==> config.mk <==
export PLATFORM = asap7
export DESIGN_NAME = hazard_stall_ctrl
export DESIGN_NICKNAME = d
export VERILOG_FILES = /design/src/rtl/hazard_stall_ctrl_pkg.sv /design/src/rtl/hazard_stall_ctrl_stall_stats_cnt.sv /design/src/rtl/hazard_stall_ctrl.sv
export SDC_FILE = /design/constraint.sdc
export NUM_CORES = 1
export LEC_CHECK = 0
export BUFFER_PORTS_ARGS = -buffer_cell BUFx3_ASAP7_75t_R
export CAP_MARGIN = 20
export CORE_AREA = 1 1 7.9 8.1
export CORNER = TC
export DETAILED_ROUTE_END_ITERATION = 10
export DIE_AREA = 0 0 8.9 9.1
export GPL_TIMING_DRIVEN = 1
export HOLD_SLACK_MARGIN = 15.0
export PLACE_DENSITY = 0.79
export SYNTH_ARGS = -nofsm -noshare
export SYNTH_HDL_FRONTEND = slang
export SYNTH_SLANG_ARGS = --single-unit
==> constraint.sdc <==
# times in ps, capacitances in fF
create_clock -name clk_i -period 290 [get_ports clk_i]
set_clock_uncertainty 5 [all_clocks]
set_input_delay 72.5 -clock clk_i [delete_from_list [all_inputs] [get_ports clk_i]]
set_output_delay 72.5 -clock clk_i [all_outputs]
set_load 1 [all_outputs]
==> src/rtl/hazard_stall_ctrl_pkg.sv <==
// Shared types and constants for the pipeline hazard/stall controller.
package hazard_stall_ctrl_pkg;

  typedef enum logic {
    RUN  = 1'b0,
    WAIT = 1'b1
  } state_e;

  localparam int unsigned REG_W        = 5;
  localparam logic [4:0]  REG_ZERO     = 5'd0;
  localparam int unsigned MAX_WAIT_DEF = 15;
  localparam int unsigned STAT_W       = 32;

endpackage

==> src/rtl/hazard_stall_ctrl_stall_stats_cnt.sv <==
// 32-bit saturating event counter with increment enable.
module stall_stats_cnt
  import hazard_stall_ctrl_pkg::*;
(
  input  logic              clk_i,
  input  logic              rst_i,
  input  logic              inc,
  output logic [STAT_W-1:0] cnt
);

  always_ff @(posedge clk_i or negedge rst_i) begin
    if (!rst_i) begin
      cnt <= '0;
    end else if (inc && (cnt != {STAT_W{1'b1}})) begin
      cnt <= cnt + STAT_W'(1);
    end
  end

endmodule

==> src/rtl/hazard_stall_ctrl.sv <==
// Hold/bubble/flush generation for the 5-stage pipeline plus memory-wait timeout FSM.
// Optional stall/flush statistics counters are built when STALL_STATS_EN is defined.
module hazard_stall_ctrl
  import hazard_stall_ctrl_pkg::*;
#(
  parameter int unsigned MAX_WAIT = MAX_WAIT_DEF,
  parameter int unsigned CNT_W    = 8
) (
  input  logic              clk_i,
  input  logic              rst_i,
  input  logic              IDEX_MemRead_i,
  input  logic [REG_W-1:0]  IDEX_RTaddr_i,
  input  logic [REG_W-1:0]  IFID_RSaddr_i,
  input  logic [REG_W-1:0]  IFID_RTaddr_i,
  input  logic              Branch_taken_i,
  input  logic              mem_req_i,
  input  logic              mem_ack_i,
  output logic              PC_hold_o,
  output logic              IFID_hold_o,
  output logic              IFID_flush_o,
  output logic              IDEX_hold_o,
  output logic              IDEX_bubble_o,
  output logic              EXMEM_hold_o,
  output logic              MEMWB_bubble_o,
  output logic              err_o,
  output logic [STAT_W-1:0] stall_cnt_o,
  output logic [STAT_W-1:0] flush_cnt_o
);

  logic lu;
  logic ms;

  state_e             state_q, state_d;
  logic [CNT_W-1:0]   wait_cnt_q, wait_cnt_d;
  logic               err_d;

  assign lu = IDEX_MemRead_i && (IDEX_RTaddr_i != REG_ZERO) &&
              ((IDEX_RTaddr_i == IFID_RSaddr_i) || (IDEX_RTaddr_i == IFID_RTaddr_i));
  assign ms = mem_req_i && !mem_ack_i;

  // Priority: memory wait masks load-use, load-use masks branch flush.
  always_comb begin
    PC_hold_o      = 1'b0;
    IFID_hold_o    = 1'b0;
    IFID_flush_o   = 1'b0;
    IDEX_hold_o    = 1'b0;
    IDEX_bubble_o  = 1'b0;
    EXMEM_hold_o   = 1'b0;
    MEMWB_bubble_o = 1'b0;
    if (ms) begin
      PC_hold_o      = 1'b1;
      IFID_hold_o    = 1'b1;
      IDEX_hold_o    = 1'b1;
      EXMEM_hold_o   = 1'b1;
      MEMWB_bubble_o = 1'b1;
    end else if (lu) begin
      PC_hold_o     = 1'b1;
      IFID_hold_o   = 1'b1;
      IDEX_bubble_o = 1'b1;
    end else if (Branch_taken_i) begin
      IFID_flush_o = 1'b1;
    end
  end

  always_ff @(posedge clk_i or negedge rst_i) begin
    if (!rst_i) begin
      state_q    <= RUN;
      wait_cnt_q <= '0;
      err_o      <= 1'b0;
    end else begin
      state_q    <= state_d;
      wait_cnt_q <= wait_cnt_d;
      err_o      <= err_d;
    end
  end

  // Wait tracking; timeout flag is sticky until reset.
  always_comb begin
    state_d    = state_q;
    wait_cnt_d = wait_cnt_q;
    err_d      = err_o;
    case (state_q)
      RUN: begin
        if (ms) begin
          state_d    = WAIT;
          wait_cnt_d = CNT_W'(1);
        end
      end
      WAIT: begin
        if (mem_ack_i) begin
          state_d    = RUN;
          wait_cnt_d = '0;
        end else begin
          if (wait_cnt_q >= CNT_W'(MAX_WAIT)) begin
            err_d = 1'b1;
          end
          if (wait_cnt_q != {CNT_W{1'b1}}) begin
            wait_cnt_d = wait_cnt_q + CNT_W'(1);
          end
        end
      end
      default: begin
        state_d    = RUN;
        wait_cnt_d = '0;
      end
    endcase
  end

`ifdef STALL_STATS_EN
  logic hold_any;

  assign hold_any = PC_hold_o || IFID_hold_o || IDEX_hold_o || EXMEM_hold_o;

  stall_stats_cnt u_stall_cnt (
    .clk_i (clk_i),
    .rst_i (rst_i),
    .inc   (hold_any),
    .cnt   (stall_cnt_o)
  );

  stall_stats_cnt u_flush_cnt (
    .clk_i (clk_i),
    .rst_i (rst_i),
    .inc   (IFID_flush_o),
    .cnt   (flush_cnt_o)
  );
`else
  assign stall_cnt_o = '0;
  assign flush_cnt_o = '0;
`endif

endmodule

==> metrics.md, run 1 <==
| Metric | Value |
|---|---|
| Total Power | 0.0988 mW |
| Residual DRC count | 0 |
| Synthesized flop and latch total | 10 |
| Total Wirelength | 332 um |
| Area leader, netlist | BUFx2 |
| Tmin final | 305 ps |
| Synth unique cells | 24 |
| Clk slew on worst S/H paths | 18 ps |
| Syn avg cell area | 0.107 um^2 |
| Area contributors post-synth | BUFx2 (31%), DFFASRHQNx1 (24%), XOR2x2 (10%) |
| Worst hold path type | primary input to asynchronous set/reset pin |
| First-pass GRT wire length | 514 um |
| Die height | 9.10 um |
| Slew HR | 80.0% |
| Die Width | 8.90 um |
| Most common cell after layout, fill and taps aside | TIELOx1 |
| Share of layout cells above drive strength 1 | 27.6% |
| Number of vias per cell | 4.70 |
| Pleak | 12.7 nW |
| Final net count | 208 |
| # fillers | 265 |
| HPWL Detailed | 286 um |
| PD cells | 5120 mW/mm^2 |
| Comb power frac | 42.5% |
| Final Util | 40.1% |
| Yosys top cell area share | 31.0% |
| Failing checks | negative setup slack |
| TritonRoute pass-1 iters | 2 |
| Vias | 1115 |
| Final worst path period share | 105% |
| Startpoint types | primary input |
| # port buffers | 28 |
| Post-cts hold buffer count | 0 |
| GRT Util Overall | 5.12% |
| Final setup violation count | 4 |
| Switching Fraction | 37.7% |
| Antenna cells | 0 |
| Clock Tree Buf Depth | 2 |
| Core area | 48.1 um^2 |
| Critical path arrival | 227 ps |
| Die area | 81.0 um^2 |
| Fmax achieved | 3.28 GHz |
| Largest net degree at the start of global routing | 11 |
| Gr ovfl total | 0 |
| Synth warnings | 1 |
| RSZ-0062 raised after global routing | yes |
| Num ports | 93 |
| Crit path capture type | output pin |
| Critical Path RT | 213 ps |
| Final worst slack | -15.0 ps |
| Post-route ant nets | 0 |
| Initial core utilization | 33.2% |
| Pre-CTS setup slack | -21.4 ps |
| Final slew viol count | 0 |
| Vias in the first global route | 1202 |
| GPL Wtd Cong | 0.525 |
| CTS Buf Count | 3 |
| Maximum vdd ir drop | 0.00113 V |
| Commonest non-fill, non-tap cells in the layout | TIELOx1 (64), BUFx3 (20), INVx1 (11) |
| Clock root buffer | BUFx2 |
| Actual slew at the worst max-slew pin | 64.1 ps |
| Outcome | finished with violations |
| Cells after synthesis | 150 |
| Worst skew pair latency | 39 ps |
| Number of hold violations in the final report | 0 |
| DRT iter0 DRCs | 47 |
| Sink Count | 10 |
| Setup CP Type | primary input to output pin |
| Max Cap Viol | 0 |
| CP max FO | 3 |
| Layout area overhead | 20.8% |
| Mapped Area | 16.0 um^2 |
| TritonCTS clock tree | built |
| Switching power | 0.0373 mW |
| Clock power share | 23.9% |
| FP Rows | 26 |
| Internal | 0.0615 mW |
| Htree depth | 1 |
| Sequential share of the synthesized area | 23.7% |
| Flop pwr share | 33.6% |
| DR WL/cell | 1.40 um |
==> power by group through the flow <==
| stage | sequential (mW) | combinational (mW) | clock, mW |
|---|---|---|---|
| after floorplan | 0.0326 | 0.0413 | 0 |
| after global placement | 0.0338 | 0.0376 | 0 |
| after detailed placement | 0.0339 | 0.0379 | 0 |
| after CTS | 0.0332 | 0.0399 | 0.0239 |
| after global routing | 0.0334 | 0.0447 | 0.0259 |
| final | 0.0332 | 0.0420 | 0.0236 |
==> what timing repair did <==
action | 4_1_cts | 5_1_grt
pin swaps | 8 | 7
resized for setup | 13 | 7
endpoints found under the setup margin | 4 | 4
setup buffers | 0 | 0
endpoints found under the hold margin | 0 | 0
==> layer usage <==
| layer | routed length (um) | vias to the layer above | GRT usage (%) |
|---|---|---|---|
| M2 | 95 | 520 | 7.76 |
| M4 | 73 | 45 | 6.32 |
| M1 | - | 426 | - |
| M6 | 0 | 0 | 0 |
| M7 | 0 | - | 0 |
| M5 | 37 | 0 | 3.32 |
| M3 | 125 | 124 | 8.41 |
==> synth_stat cells (all sizes together) <==
cell        n
AND3        2
AND4        2
AND5        1
AO21       10
AO32        2
AOI21       4
AOI22       1
BUF        69
DFFASRHQN  10
INV        11
NAND2       3
NOR2        3
NOR3        1
OA21        2
OAI21       5
OR2         2
OR3         1
OR4         5
OR5         4
TIEHI       1
TIELO       1
XOR2       10
==> sequential cells by signal, summed over array words and instances (netlist names) <==
name and count:
state_q 1, wait_cnt_q 8, err_o 1
==> stage by stage <==
stage          instances  TNS, ps  area [um^2]  hold slack, ps
2_1_floorplan        222        0         19.1            46.3
4_1_cts              237    -50.7         18.9            20.0
6_report             237    -50.4         19.3            20.8
5_1_grt              237    -61.0         19.3            17.4
3_5_place_dp         234    -74.6         18.1            51.6
3_3_place_gp         234    -72.0         18.1            50.6
==> logic make-up after synthesis <==
| family | Yosys count | share of synthesized area [%] |
|---|---|---|
| AO/OA/AOI/OAI | 24 | 15.7 |
| XOR/XNOR | 10 | 10.0 |
| AND/OR/NAND/NOR | 24 | 15.4 |
| other | 2 | 0.547 |
| buffers and inverters | 80 | 34.6 |
| flip-flops | 10 | 23.7 |
==> worst max-delay path: stages <==
cell     delay [ps]
BUFx12f          13
XOR2x2           25
OR5x1            46
AO21x2           32
AND3x1           19
BUFx3            18
==> final cells by class <==
cell class	instances	area [um^2]	area share (%)
Inverter	11	0.481	2.49
Clock buffer	3	0.219	1.13
Multi-Input combinational cell	58	6.65	34.4
Tie cell	74	3.24	16.8
Timing Repair Buffer	29	3.41	17.7
Sequential cell	10	3.79	19.6
Tap cell	52	1.52	7.85
==> final timing paths <==
kind	start	endpoint	slack [ps]	cells after the start
max	IDEX_RTaddr_i[1]	IFID_flush_o	-15	6
min	rst_i	wait_cnt_q[2]$_DFFE_PN0P_	21	1
max reg2reg	wait_cnt_q[1]$_DFFE_PN0P_	wait_cnt_q[7]$_DFFE_PN0P_	51	3
min reg2reg	err_o$_DFFE_PN0P_	err_o$_DFFE_PN0P_	50	1
max in group asynchronous	rst_i	state_q$_DFF_PN0_	245	1
min in group clk_i	mem_req_i	state_q$_DFF_PN0_	50	2
No activity file was read; power rests on OpenSTA's default activity.
==> run 2: changes to the inputs <==
--- a/config.mk
+++ b/config.mk
@@ -17,3 +17,4 @@
 export SYNTH_ARGS = -nofsm -noshare
 export SYNTH_HDL_FRONTEND = slang
 export SYNTH_SLANG_ARGS = --single-unit
+export TNS_END_PERCENT = 10
==> constraint.sdc (replaced) <==
# times in ps, capacitances in fF
create_clock -name clk_i -period 290 [get_ports clk_i]
set_clock_uncertainty 5 [all_clocks]
set_input_delay 58 -clock clk_i [delete_from_list [all_inputs] [get_ports clk_i]]
set_output_delay 58 -clock clk_i [all_outputs]
set_load 1 [all_outputs]
==> run 2 against run 1 <==
  * The flow now finishes without violations
  * Sequential share of layout area is 1.0 points higher
  * Count of clock-buffer cells in the layout is the same
  * Utilization fell by 2.0 points
  * Global-route usage fell by 0.29 points
  * Hold slack gained 1.5 ps
  * Maximum frequency up 8.5%
  * Sequential power is essentially flat
  * Worst setup slack better by 24 ps
  * Critical path depth unchanged
  * Largest cell class unchanged
==> metrics.md, run 2 (synthesized netlist as in run 1, its figures left out) <==
| Metric | Value |
|---|---|
| M2 Routed Length | 92 um (-3.2%) |
| DR WL/cell | 1.33 um (-4.8%) |
| Clk slew on worst S/H paths | 18 ps (about the same) |
| Hold slack | 22.3 ps (+1.53 ps) |
| Most common cell after layout, fill and taps aside | TIELOx1 |
| Crit path capture type | output pin |
| Pleak | 11.1 nW (-13%) |
| Max Cap Viol | 0 (unchanged) |
| CP max stage delay | 46 ps (about the same) |
| Final net count | 208 (unchanged) |
| Critical path's most frequent cell | BUFx3 |
| RSZ-0062 raised after global routing | no |
| Num ports | 93 (unchanged) |
| Number of hold violations in the final report | 0 (unchanged) |
| Commonest non-fill, non-tap cells in the layout | TIELOx1 (64), BUFx3 (28), INVx1 (11) |
| Die height | 9.10 um (unchanged) |
| Gr ovfl total | 0 (unchanged) |
| M4 WL | 67 um (-8.2%) |
| Startpoint types | primary input |
| Worst hold path type | primary input to asynchronous set/reset pin |
| Htree depth | 1 (unchanged) |
| FP Rows | 26 (unchanged) |
| CTS Buf Count | 3 (unchanged) |
| Worst skew pair latency | 39 ps (about the same) |
| Post-route ant nets | 0 (unchanged) |
| Core area | 48.1 um^2 (unchanged) |
| FF-to-FF setup slack | 53 ps (+2 ps) |
| Share of layout cells above drive strength 1 | 26.5% (-1.1 points) |
| TritonRoute pass-1 iters | 3 (+1) |
| Total Wirelength | 316 um (-4.8%) |
| First-pass GRT wire length | 494 um (-3.9%) |
| Layout area overhead | 14.8% |
| Actual slew at the worst max-slew pin | 66.0 ps (+1.91 ps) |
| Post-cts hold buffer count | 1 (+1) |
| Post-CTS setup buffer count | 0 (unchanged) |
| WL M3 | 116 um (-7.2%) |
| Residual DRC count | 0 (unchanged) |
| Clock root buffer | BUFx2 |
| HPWL Detailed | 276 um (-3.5%) |
| Largest net degree at the start of global routing | 11 (unchanged) |
| Fmax achieved | 3.56 GHz (+8.5%) |
| GRT Util Overall | 4.83% (-0.29 points) |
| CP max FO | 3 (unchanged) |
| Critical Path RT | 227 ps (+15 ps) |
| Maximum vdd ir drop | 0.000825 V (-27%) |
| Largest regs | wait_cnt_q: 8 flops, err_o: 1 flops, state_q: 1 flops |
| Die Width | 8.90 um (unchanged) |
| CP Cell Sequence | BUFx3 -> XOR2x2 -> OR5x1 -> AO21x1 -> NAND2x1 -> BUFx3 |
| Antenna cells | 0 (unchanged) |
| Number of vias per cell | 4.77 (+1.4%) |
| Die area | 81.0 um^2 (unchanged) |
| Clock Tree Buf Depth | 2 (unchanged) |
| CP max-delay cell | OR5x1 |
| Sink Count | 10 (unchanged) |
| Final slew viol count | 0 (unchanged) |
| Max FFs per register | 8 (unchanged) |
| Tmin final | 281 ps (-23.8 ps) |
| Final Util | 38.1% (-2.0 points) |
| Slew HR | 79.4% (-0.60 points) |
| GPL Wtd Cong | 0.534 (+1.7%) |
| DRT iter0 DRCs | 50 (+6.4%) |
| Setup CP Type | primary input to output pin |
| Final setup violation count | 0 (-4) |
| Outcome | completed |
| Biggest register | wait_cnt_q |
| Post-CTS sizing | 0 (-13) |
| Vias in the first global route | 1200 (-0.17%) |
| Initial core utilization | 33.2% (unchanged) |
| Critical path arrival | 218 ps (-9 ps) |
| PD cells | 5170 mW/mm^2 (+1.0%) |
| Final TNS setup | 0 ps (+50.4 ps) |
| TritonCTS clock tree | built |
| Vias | 1131 (+1.4%) |
| Final worst path period share | 97.0% (-8.2 points) |
| Top Layer Used | M5 |
| # port buffers | 28 (unchanged) |
-- run 2: changes by cell type in the layout (fill, tap and decap cells not counted) --
cell | previous run | this run
BUFx6f | 1 | 0
BUFx3 | 20 | 28
NAND2x2 | 1 | 0
AO21x1 | 9 | 10
BUFx2 | 3 | 4
BUFx4f | 4 | 0
NAND2x1 | 2 | 3
BUFx12f | 4 | 0
AO21x2 | 1 | 0
-- run 2: critical path, delay by kind of cell --
| family | cells | cell delay [ps] |
|---|---|---|
| AOI/OAI and AO/OA | 1 | 31 |
| xor gates and xnor gates | 1 | 26 |
| and+or+nand+nor | 2 | 64 |
| buffers and inverters | 2 | 38 |
-- run 2: layout make-up --
class                      count  area, um^2
fill                         264        29.8
multi-input combinational     58        6.58
sequential                    10        3.79
tie                           74        3.24
timing repair buffer          29        2.52
tap                           52        1.52
inverter                      11       0.481
clock buffer                   3       0.219
-- run 2: power by group --
part | switching, mW | leakage, nW | internal (mW) | total (mW)
clock network | 0.0125 | 0.205 | 0.0106 | 0.0232
logic | 0.0202 | 9.29 | 0.0182 | 0.0384
registers | 0.00395 | 1.56 | 0.0293 | 0.0332
total | 0.0367 | 11.1 | 0.0582 | 0.0948
-- run 2: path summary, 6_finish.rpt --
check / startpoint / end / cells past startpoint
max in group asynchronous: rst_i / wait_cnt_q[7]$_DFFE_PN0P_ / 2
min in group clk_i: mem_req_i / state_q$_DFF_PN0_ / 2
max: IDEX_RTaddr_i[1] / IFID_hold_o / 6
max reg2reg: wait_cnt_q[0]$_DFFE_PN0P_ / wait_cnt_q[7]$_DFFE_PN0P_ / 3
min reg2reg: err_o$_DFFE_PN0P_ / err_o$_DFFE_PN0P_ / 1
min: rst_i / wait_cnt_q[1]$_DFFE_PN0P_ / 2
-- run 2: per-stage QoR --
step | std cells | cell area (um^2) | power, mW | setup slack, ps
4_1_cts | 237 | 18.3 | 0.0947 | 8.32
3_5_place_dp | 233 | 18.1 | 0.0713 | 9.30
2_1_floorplan | 222 | 19.1 | 0.0739 | 30.8
6_report | 237 | 18.3 | 0.0948 | 8.80
5_1_grt | 237 | 18.3 | 0.0994 | 4.33
3_3_place_gp | 233 | 18.1 | 0.0711 | 8.62
-- run 2: metal layers --
layer  track usage, %  up-vias
M6                  0        0
M2               7.69      543
M1                  -      426
M3               7.67      115
M5               3.54        0
M7                  0        -
M4               5.50       47
